File: config.mk
export PLATFORM = ihp-sg13g2
export DESIGN_NAME = fb_swap_scheduler
export DESIGN_NICKNAME = d
export VERILOG_FILES = /design/src/rtl/fb_swap_scheduler.sv
export SDC_FILE = /design/constraint.sdc
export NUM_CORES = 1
export LEC_CHECK = 0
export BUFFER_PORTS_ARGS = -buffer_cell sg13g2_buf_2
export CORE_UTILIZATION = 30
export CTS_CLUSTER_DIAMETER = 150
export DETAILED_ROUTE_END_ITERATION = 8
export PLACE_DENSITY = 0.58
export SLEW_MARGIN = 30
export SYNTH_ARGS = -nofsm -noshare
export SYNTH_HDL_FRONTEND = slang
export SYNTH_SLANG_ARGS = --single-unit
File: constraint.sdc
create_clock -name Clk -period 1.8 [get_ports Clk]
set_clock_uncertainty 0.15 [all_clocks]
set_input_delay 0.27 -clock Clk [delete_from_list [all_inputs] [get_ports Clk]]
set_output_delay 0.27 -clock Clk [all_outputs]
set_load 0.02 [all_outputs]
File: src/rtl/fb_swap_scheduler.sv
// Double-buffer controller: clears the back buffer, hands the write port to the renderer,
// and swaps front/back on new_frame once the frame is done. Optional: FRAME_DROP_CNT_EN.
module fb_swap_scheduler #(
  parameter int         FB_WIDTH    = 320,
  parameter int         FB_HEIGHT   = 240,
  parameter logic [2:0] CLEAR_COLOR = 3'b000
) (
  input  logic        Clk,
  input  logic        Reset,
  input  logic        new_frame,
  output logic        draw_start,
  input  logic        draw_done,
  input  logic        wr_req,
  input  logic [8:0]  wr_x,
  input  logic [7:0]  wr_y,
  input  logic [2:0]  wr_data,
  output logic        wr_ack,
  output logic        fb_we,
  output logic [8:0]  fb_x,
  output logic [7:0]  fb_y,
  output logic [2:0]  fb_data,
  output logic        fb_buf,
  output logic        front_buf,
`ifdef FRAME_DROP_CNT_EN
  output logic [15:0] drop_count,
`endif
  output logic        busy_clear
);

  typedef enum logic [1:0] {S_CLEAR, S_START, S_DRAW, S_WAIT_SWAP} state_t;

  localparam logic [8:0] X_LAST = 9'(FB_WIDTH - 1);
  localparam logic [7:0] Y_LAST = 8'(FB_HEIGHT - 1);

  state_t     r_state, w_next;
  logic       w_swap, w_ack, w_clear_last, w_in_range;
  logic [8:0] r_cx;
  logic [7:0] r_cy;
  logic       r_front, r_draw_start, r_fb_we;
  logic [8:0] r_fb_x;
  logic [7:0] r_fb_y;
  logic [2:0] r_fb_data;

  assign w_clear_last = (r_cx == X_LAST) && (r_cy == Y_LAST);
  assign w_in_range   = ({1'b0, wr_x} < 10'(FB_WIDTH)) && ({1'b0, wr_y} < 9'(FB_HEIGHT));

  always_ff @(posedge Clk) begin
    if (Reset) r_state <= S_CLEAR;
    else       r_state <= w_next;
  end

  // NOTE: every output of this block gets a default first, so no path can infer a latch.
  always_comb begin
    w_next = r_state;
    w_swap = 1'b0;
    w_ack  = 1'b0;
    case (r_state)
      S_CLEAR: if (w_clear_last) w_next = S_START;
      S_START: w_next = S_DRAW;
      S_DRAW: begin
        w_ack = wr_req;
        if (draw_done) begin
          if (new_frame) begin
            w_swap = 1'b1;
            w_next = S_CLEAR;
          end else begin
            w_next = S_WAIT_SWAP;
          end
        end
      end
      S_WAIT_SWAP: begin
        if (new_frame) begin
          w_swap = 1'b1;
          w_next = S_CLEAR;
        end
      end
      default: w_next = S_CLEAR;
    endcase
  end

  // NOTE: sequential state uses non-blocking assignments; reset is sampled on the clock edge.
  always_ff @(posedge Clk) begin
    if (Reset) begin
      r_front      <= 1'b0;
      r_cx         <= '0;
      r_cy         <= '0;
      r_draw_start <= 1'b0;
      r_fb_we      <= 1'b0;
      r_fb_x       <= '0;
      r_fb_y       <= '0;
      r_fb_data    <= '0;
    end else begin
      r_draw_start <= (r_state == S_START);
      r_fb_we      <= 1'b0;
      if (w_swap) begin
        r_front <= ~r_front;
        r_cx    <= '0;
        r_cy    <= '0;
      end
      case (r_state)
        S_CLEAR: begin
          r_fb_we   <= 1'b1;
          r_fb_x    <= r_cx;
          r_fb_y    <= r_cy;
          r_fb_data <= CLEAR_COLOR;
          if (r_cx == X_LAST) begin
            r_cx <= '0;
            r_cy <= (r_cy == Y_LAST) ? 8'd0 : r_cy + 8'd1;
          end else begin
            r_cx <= r_cx + 9'd1;
          end
        end
        S_DRAW: begin
          // Out-of-range writes are acknowledged but dropped here.
          if (w_ack && w_in_range) begin
            r_fb_we   <= 1'b1;
            r_fb_x    <= wr_x;
            r_fb_y    <= wr_y;
            r_fb_data <= wr_data;
          end
        end
        default: ;
      endcase
    end
  end

`ifdef FRAME_DROP_CNT_EN
  logic [15:0] r_drop;
  always_ff @(posedge Clk) begin
    if (Reset)                                           r_drop <= '0;
    else if (new_frame && !w_swap && r_drop != 16'hFFFF) r_drop <= r_drop + 16'd1;
  end
  assign drop_count = r_drop;
`endif

  assign draw_start = r_draw_start;
  assign wr_ack     = w_ack;
  assign fb_we      = r_fb_we;
  assign fb_x       = r_fb_x;
  assign fb_y       = r_fb_y;
  assign fb_data    = r_fb_data;
  assign front_buf  = r_front;
  assign fb_buf     = ~r_front;
  assign busy_clear = (r_state == S_CLEAR);

endmodule

==> results of run 1 <==
cell families (layout without fill, tap and decap cells):
logic type,count (synthesis),after routing
AND/OR/NAND/NOR,118,118
AO/OA/AOI/OAI,54,54
flip-flops,42,42
buffers and inverters,25,98
XOR/XNOR,5,5
other,1,42
multiplexers,1,1
through the flow:
step	power [mW]	cells	setup slack, ps	hold slack [ps]
4_1_cts	1.76	360	319	54.2
6_report	1.75	360	340	63.4
3_5_place_dp	1.35	345	338	151
5_1_grt	1.82	360	218	44.2
2_1_floorplan	1.32	287	361	109
3_3_place_gp	1.35	345	354	148
power by group through the flow:
stage | Sequential [mW] | Clock (mW) | Combinational (mW)
after CTS | 1.27 | 0.434 | 0.0599
final | 1.27 | 0.417 | 0.0606
after detailed placement | 1.29 | 0 | 0.0597
after global routing | 1.27 | 0.479 | 0.0680
after floorplan | 1.29 | 0 | 0.0268
after global placement | 1.29 | 0 | 0.0600
registers in the layout (all words and copies together) (netlist names):
register,count
fb_x,9
r_cx,9
fb_y,8
r_cy,8
fb_data,3
r_state,2
draw_start,1
fb_we,1
front_buf,1
critical path, delay by kind of cell (launching register included):
kind / cells / cell delay [ps]
buffers and inverters: 3 / 400
flip-flops: 1 / 210
AND/OR/NAND/NOR: 1 / 200
per-layer routing:
layer / GRT usage [%] / share of wire [%]
Metal2: 12.9 / 54
Metal5: 0 / 0
Metal4: 0 / 1.6
Metal3: 8.37 / 45
synth_stat cells, drive strengths merged, types with 2 or more instances:
master and number:
buf 15, and3 3, a21oi 20, nand3 12, inv 10, nand3b 4
a21o 2, xor2 3, a221oi 17, nand2b 2, o21ai 14, and2 3
dfrbpq 42, nand2 9, nor3 21, nand4 5, nor2b 15, xnor2 2
nor2 40
layout make-up:
class	instances	area, sq um
tie	42	305
sequential	42	2060
multi-input combinational	178	1730
fill	847	8030
clock inverter	6	32.7
timing repair buffer	73	621
clock buffer	9	131
inverter	10	54.4
how the worst max path moves through the flow:
stage | from | endpoint | slack [ps] | depth (start not counted)
after global routing | r_state[1] | busy_clear | 220 | 4
after detailed placement | draw_done | r_cx[6] | 340 | 6
after global placement | wr_x[7] | fb_x[5] | 350 | 7
after CTS | r_state[1] | busy_clear | 320 | 4
after floorplan | r_cx[2] | r_state[0] | 360 | 5
final | r_state[1] | busy_clear | 340 | 4
==> impl_results.md, run 1 <==
- Hpwl dp: 6530 um
- Tap cells: 0
- Critical-path cell list: or2_1 -> inv_1 -> buf_1 -> buf_2
- Fmax: 685 MHz
- Setup violators final: 0
- Die Ht: 150 um
- Setup TNS: 0 ps
- Final Cycle Share: 81.1%
- DRT Metal2 WL: 4410 um
- Starting density of the core: 30.5%
- Fraction of layout cells with a size suffix above 1: 17.2%
- # hold bufs at CTS: 0
- Row cnt: 30
- Wire per inst: 22.8 um
- FF+latch count, synth: 42
- CTS H-Tree Depth: 3
- Setup bufs post-CTS: 0
- Final core occ: 38.1%
- Total inserted antenna cells: 0
- Cell area after placement: 0.00477 sq mm
- Number of global-route vias before repair: 2077
- CTS tree: done
- Clock power frac: 23.8%
- Max stage delay on crit path: 210 ps
- Reg-to-Reg Start: r_state[1]
- Largest cells by area after synthesis: dfrbpq_1, nor2_1, a221oi_1
- Hold path endpoint: fb_data[2]
- Crit start category: register
- I/O pin count: 51
- Pin count of the biggest net entering global routing: 9
- HP Class: in2reg
- Reg clk slew, reported paths: 50 ps
- CTS Buffer Depth: 2
- Routability cong.: 0.466
- Min Tclk post-route: 1460 ps
- Post-synth cell types: 28
- Sw power: 0.265 mW
- Start point of the worst hold path: wr_data[2]
- Final Instance Area: 0.00493 sq mm
- Routed Antenna Nets: 0
- Hold Crit Depth: 3
- Layout area overhead: 24.6%
- PwrDens: 355 mW/mm^2
- Post-Route WL: 8190 um
- Yosys top cell area share: 52.0%
- Status: complete, no violations
- Wire length on Metal4: 128 um
- Buffers on Ports: 50
- Skew-Pair Late Insertion Delay: 230 ps
- Leading area contributor after synthesis: dfrbpq_1
- Internal power: 1.48 mW
- Initial DRC count: 115
- Ys Warns: 1
- Reg power frac: 72.7%
- Critical path required time: 1380 ps
- DRC violations left: 0
- Logic pwr share: 3.5%
- Ys flop type: dfrbpq_1
- Slowest cell on crit path: dfrbpq_1
- P_leak: 515 nW
- TritonRoute pass-1 iters: 5
- Routed wire length on Metal3: 3660 um
- DIE WIDTH: 150 um
- # nets final: 381
- Rel. slew slack: 86.7%
- RSZ-0062 raised after global routing: no
- Num CTS Buffers: 9
- Critical Path Fanout Max: 8
- Complex-gate fraction of the synthesized area: 15.1%
- XOR/XNOR Fraction of Synth Area: 1.83%
- GRT overflow: 0
- Initial antenna violation count: 0
- Switching Share: 15.1%
- Final hold violation count: 0
- Most common cell after layout, fill and taps aside: buf_2
- Max-fanout violation count: 0
- Synthesized cell area: 0.00396 sq mm
- Reg-to-reg slack, setup: 360 ps
- Max Slew Vio Count: 0
- Critical Path AT: 1040 ps
- GRT Total Usage: 5.19%
- FF-to-FF End: r_state[0]
- Crit. End Element: primary output
- Largest family of logic cells by synthesized area: simple AND/OR/NAND/NOR gates
- Post-Syn Instances: 246
- Worst-margin pin slew: 335 ps
- Kind of critical path: reg2out
- Drt via density: 5.58
- Simple-Gate Fraction of Synth Area: 26.3%
- Syn_area_per_cell: 16.1 sq um
- Vias after detailed routing: 2008
- Mux cell area share after synthesis: 0.459%
- Most frequent cells in the layout: buf_2, dfrbpq_1, tiehi
- Core footprint: 0.0130 sq mm
- Clk sinks: 42
- Seq/Total Area, Yosys: 52.0%
- Post-CTS sizing: 0
- Die area: 0.0225 sq mm
- Total of max-cap violations: 0
- CTS root buffer: buf_4
- R2R depth: 5
- First-pass GRT wire length: 12900 um
- Peak supply drop: 0.00516 V
(Power assumes the default switching activity.)
==> inputs of run 2 (changes only) <==
- clock period: 1.8 -> 1.4 ns (I/O delays scaled with it)
==> run 2 against run 1 <==
Worst setup slack got worse by 260 ps; clock-buffer cell count is 1 higher; register-to-register slack worse by 270 ps; global-route usage rose by 0.11 points; non-clock buffer count up 13; cell area rose by 3.3%; largest power group unchanged; clock power rose by 28%.
==> impl_results.md, run 2 (synthesized netlist as in run 1, its figures left out) <==
- WHS: 16.6 ps (-46.9 ps)
- Crit start category: register
- Max Slew Vio Count: 0 (unchanged)
- Fmax: 759 MHz
- CTS root buffer: buf_4
- Num CTS Buffers: 9 (unchanged)
- Total of max-cap violations: 0 (unchanged)
- TritonRoute pass-1 iters: 4 (-1)
- HP Class: in2reg
- Tap cells: 0 (unchanged)
- Layout area overhead: 28.7%
- Setup TNS: 0 ps (unchanged)
- Tot Pwr: 2.26 mW (+29%)
- Routability cong.: 0.465 (-0.15%)
- Filler Cells Inserted: 863 (+1.9%)
- Start point of the worst hold path: wr_data[2]
- Hold path endpoint: fb_data[2]
- GRT overflow: 0 (unchanged)
- Crit. End Element: primary output
- Initial antenna violation count: 0 (unchanged)
- Min Tclk post-route: 1320 ps
- Core footprint: 0.0130 sq mm (unchanged)
- CTS tree: done
- CTS H-Tree Depth: 3 (unchanged)
- GRT Total Usage: 5.30% (+0.11 points)
- Peak supply drop: 0.00606 V (+17%)
- Setup violators final: 0 (unchanged)
- Critical path required time: 1040 ps (-340 ps)
- I/O pin count: 51 (unchanged)
- Starting density of the core: 30.5% (unchanged)
- Row cnt: 30 (unchanged)
- Clk sinks: 42 (unchanged)
- Max-fanout violation count: 0 (unchanged)
- Critical Path AT: 960 ps (-80 ps)
- Status: complete, no violations
- Fraction of layout cells with a size suffix above 1: 20.3% (+3.1 points)
- Vias after detailed routing: 2029 (+1.0%)
- FF-to-FF End: r_cy[7]
- Reg-to-reg slack, setup: 90 ps (-270 ps)
- First-pass GRT wire length: 13200 um (+2.7%)
- Final core occ: 39.3% (+1.2 points)
- Die area: 0.0225 sq mm (unchanged)
- R2R depth: 5 (unchanged)
- Kind of critical path: reg2out
- Final Cycle Share: 94.1%
- PwrDens: 444 mW/mm^2 (+25%)
- P_leak: 501 nW (-2.7%)
- CTS Buffer Depth: 2 (unchanged)
- Hpwl dp: 6690 um (+2.5%)
- DRC violations left: 0 (unchanged)
- # nets final: 394 (+3.4%)
- Final hold violation count: 0 (unchanged)
- Reg-to-Reg Start: r_cx[3]
- DIE WIDTH: 150 um (unchanged)
- Initial DRC count: 135 (+17%)
- Total inserted antenna cells: 0 (unchanged)
- Buffers on Ports: 50 (unchanged)
- Critical Path Fanout Max: 8 (unchanged)
- Hold Crit Depth: 3 (unchanged)
- Die Ht: 150 um (unchanged)
- Rel. slew slack: 92.1% (+5.4 points)
- Post-Route WL: 8310 um (+1.4%)
- Skew-Pair Late Insertion Delay: 230 ps (about the same)
- Most frequent cells in the layout: buf_2, tiehi, nor2_1
- Most common cell after layout, fill and taps aside: buf_2
- Pin count of the biggest net entering global routing: 9 (unchanged)
- Number of global-route vias before repair: 2128 (+2.5%)
- Worst-margin pin slew: 198 ps (-136 ps)
- Reg clk slew, reported paths: 50 ps (about the same)
- Drt via density: 5.43 (-2.7%)
- Routed Antenna Nets: 0 (unchanged)
- Wire per inst: 22.2 um (-2.4%)
## run 2: how the worst max path moves through the flow
stage	slack [ps]	start	end
floorplan	-20	r_cx[2]	r_state[0]
global placement	40	wr_x[7]	fb_x[5]
detailed placement	30	wr_x[7]	fb_x[5]
CTS	3	r_state[1]	busy_clear
global route	-4	r_state[0]	busy_clear
finish	80	r_state[0]	busy_clear
## run 2: what timing repair did
action	4_1_cts	5_1_grt
cloned	0	0
setup buffers	0	0
hold buffers	3	0
hold endpoints to repair	3	0
pin swaps	0	2
resized for setup	1	7
endpoints found under the setup margin	1	22
## run 2: per-layer routing
metal	routed length, um	global-route usage, %	share of wire, %
Metal2	4430	13.5	53
Metal3	3660	8.26	44
Metal4	220	0	2.6
Metal5	0	0	0
## run 2: stage by stage
step                cells  cell area [sq um]  setup slack [ps]
floorplan             287               4260             -19.5
global placement      355               4850              44.0
detailed placement    355               4850              32.1
CTS                   374               5070              3.12
global route          374               5090             -3.56
finish                374               5090              82.0
## run 2: cell type report
cell class | instances | area, sq um | area share, %
sequential | 42 | 2070 | 40.6
multi-input combinational | 178 | 1730 | 34.0
timing repair buffer | 86 | 760 | 14.9
tie | 42 | 305 | 5.99
clock buffer | 10 | 138 | 2.71
inverter | 10 | 54.4 | 1.07
clock inverter | 6 | 32.7 | 0.641
## run 2: critical path, stage by stage (launching register included)
cell	delay (ps)
dfrbpq_2	210
or2_1	130
buf_2	110
inv_1	50
buf_4	120
buf_2	110
## run 2: power breakdown
group	switching (mW)	total, mW	internal (mW)
registers	0.00368	1.64	1.63
clock network	0.278	0.535	0.257
logic	0.0531	0.0904	0.0372
total	0.335	2.26	1.93
==> inputs of run 3 (changes only) <==
- CELL_PAD_IN_SITES_DETAIL_PLACEMENT: default -> 1
- CELL_PAD_IN_SITES_GLOBAL_PLACEMENT: default -> 2
- CORE_ASPECT_RATIO: default -> 1.1
- PLACE_DENSITY: 0.58 -> 0.79
==> run 3 against run 2 <==
Sequential cell count unchanged; combinational power increased by 4.6%; clock-buffer cell count stayed put; hold slack improved by 39 ps; critical path depth stayed put; via count up 4.1%; fmax grew 0.27%; die area about the same; non-clock buffer count is 9 higher; global-route usage rose by 0.40 points; critical path type unchanged; largest power group unchanged; highest routed layer unchanged.
==> impl_results.md, run 3 (synthesized netlist as in run 1, its figures left out) <==
- Pin count of the biggest net entering global routing: 9 (unchanged)
- Setup TNS: 0 ps (unchanged)
- First-pass GRT wire length: 14200 um (+7.5%)
- Vias after detailed routing: 2112 (+4.1%)
- Tap cells: 0 (unchanged)
- Hpwl dp: 7170 um (+7.1%)
- Final hold violation count: 0 (unchanged)
- Placed Cells: 360 (+1.4%)
- Critical Path Fanout Max: 8 (unchanged)
- Max Slew Vio Count: 0 (unchanged)
- Row cnt: 31 (+3.3%)
- Kind of critical path: reg2out
- Slowest cell on crit path: dfrbpq_1
- Reg clk slew, reported paths: 50 ps (about the same)
- Max stage delay on crit path: 210 ps (about the same)
- Fraction of layout cells with a size suffix above 1: 19.3% (-1.0 points)
- DIE WIDTH: 145 um (-3.6%)
- Fmax: 761 MHz (+0.27%)
- Final Cycle Share: 93.9% (-0.25 points)
- HP Class: in2reg
- Die Ht: 155 um (+3.7%)
- Crit start category: register
- Worst-margin pin slew: 207 ps (+8.97 ps)
- Most common cell after layout, fill and taps aside: buf_2
- Filler Cells Inserted: 951 (+10%)
- Status: complete, no violations
- Initial DRC count: 151 (+12%)
- Non-filler cells, final: 383 (+2.4%)
- Rel. slew slack: 91.7% (-0.36 points)
- Routed Antenna Nets: 0 (unchanged)
- CTS Buffer Depth: 2 (unchanged)
- Total of max-cap violations: 0 (unchanged)
- Peak supply drop: 0.00356 V (-41%)
- Max-fanout violation count: 0 (unchanged)
- Final core occ: 40.6% (+1.3 points)
- Buffers on Ports: 50 (unchanged)
- GRT Total Usage: 5.70% (+0.40 points)
- Critical-path cell list: or2_1 -> buf_8 -> inv_1 -> buf_8 -> buf_2
- Clk sinks: 42 (unchanged)
- Initial antenna violation count: 0 (unchanged)
- Skew-Pair Late Insertion Delay: 240 ps (about the same)
- Min Tclk post-route: 1310 ps (-3.54 ps)
- Setup violators final: 0 (unchanged)
- Most frequent cells in the layout: buf_2, tiehi, nor2_1
- Wire per inst: 24.3 um (+9.2%)
- CTS tree: done
- Post-Route WL: 9290 um (+12%)
- CP most frequent cell: buf_8
- Area of the multi-input gates: 0.00173 sq mm (-0.21%)
- Crit. End Element: primary output
- Die area: 0.0225 sq mm (about the same)
- Drt via density: 5.51 (+1.6%)
- CTS H-Tree Depth: 3 (unchanged)
- DRC violations left: 0 (unchanged)
- Total inserted antenna cells: 0 (unchanged)
- Storage element area: 0.00206 sq mm (-0.26%)
- GRT overflow: 0 (unchanged)
- CTS root buffer: buf_4
- # nets final: 403 (+2.3%)
- Layout area overhead: 31.0%
- I/O pin count: 51 (unchanged)
- Critical path required time: 1040 ps (about the same)
- Routability cong.: 0.473 (+1.7%)
- Num CTS Buffers: 9 (unchanged)
- P_leak: 452 nW (-9.8%)
- Starting density of the core: 31.0% (+0.45 points)
- TritonRoute pass-1 iters: 4 (unchanged)
- Critical Path AT: 950 ps (about the same)
- Number of global-route vias before repair: 2195 (+3.1%)
- Core footprint: 0.0128 sq mm (-1.4%)
- PwrDens: 440 mW/mm^2 (-0.89%)
## run 3: where the power goes
group | total [mW] | internal [mW] | switching, mW
Combinational | 0.0946 | 0.0388 | 0.0557
Sequential | 1.63 | 1.63 | 0.00282
Clock | 0.554 | 0.257 | 0.296
Total | 2.28 | 1.93 | 0.355
## run 3: worst paths after layout
kind | slack (ps) | from | depth (start not counted) | to
worst min-delay path | 60 | new_frame | 4 | r_state[0]
worst min register to register | 160 | fb_data[2] | 2 | fb_data[2]
worst max-delay path | 90 | r_state[1] | 5 | busy_clear
worst max register to register | 90 | r_cx[3] | 6 | r_cy[7]
## run 3: what timing repair did
action / 4_1_cts / 5_1_grt
resized for setup: 3 / 6
endpoints found under the hold margin: 4 / 0
setup buffers: 0 / 3
pin swaps: 0 / 5
setup endpoints to repair: 2 / 24
hold buffers: 4 / 0
## run 3: routing by layer
layer | vias up | track usage, % | wire [um]
Metal5 | - | 0 | 0
Metal4 | 0 | 0.0210 | 170
Metal3 | 30 | 8.39 | 3930
Metal2 | 946 | 15.4 | 5190
Metal1 | 1136 | - | -
## run 3: worst max-delay path: cells and delay by family (launching register included)
| kind | cells | cell delay, ps |
|---|---|---|
| DFF | 1 | 210 |
| and+or+nand+nor | 1 | 160 |
| buffers and inverters | 4 | 370 |
## run 3: stage by stage
stage | area (sq um) | power (mW) | setup slack (ps) | hold WS, ps
after floorplan | 4260 | 1.70 | -19.5 | 109
after global placement | 4880 | 1.74 | 17.8 | 138
after detailed placement | 4880 | 1.74 | 4.53 | 150
after CTS | 5130 | 2.30 | 11.7 | 48.9
after global routing | 5180 | 2.36 | -9.55 | 62.7
final | 5180 | 2.28 | 85.5 | 55.4
## run 3: area by class of cell
class | count | share of cell area [%]
Clock inverter | 6 | 0.630
Multi-Input combinational cell | 178 | 33.4
Inverter | 10 | 1.05
Clock buffer | 10 | 2.66
Sequential cell | 42 | 39.8
Timing Repair Buffer | 95 | 16.6
Tie cell | 42 | 5.88
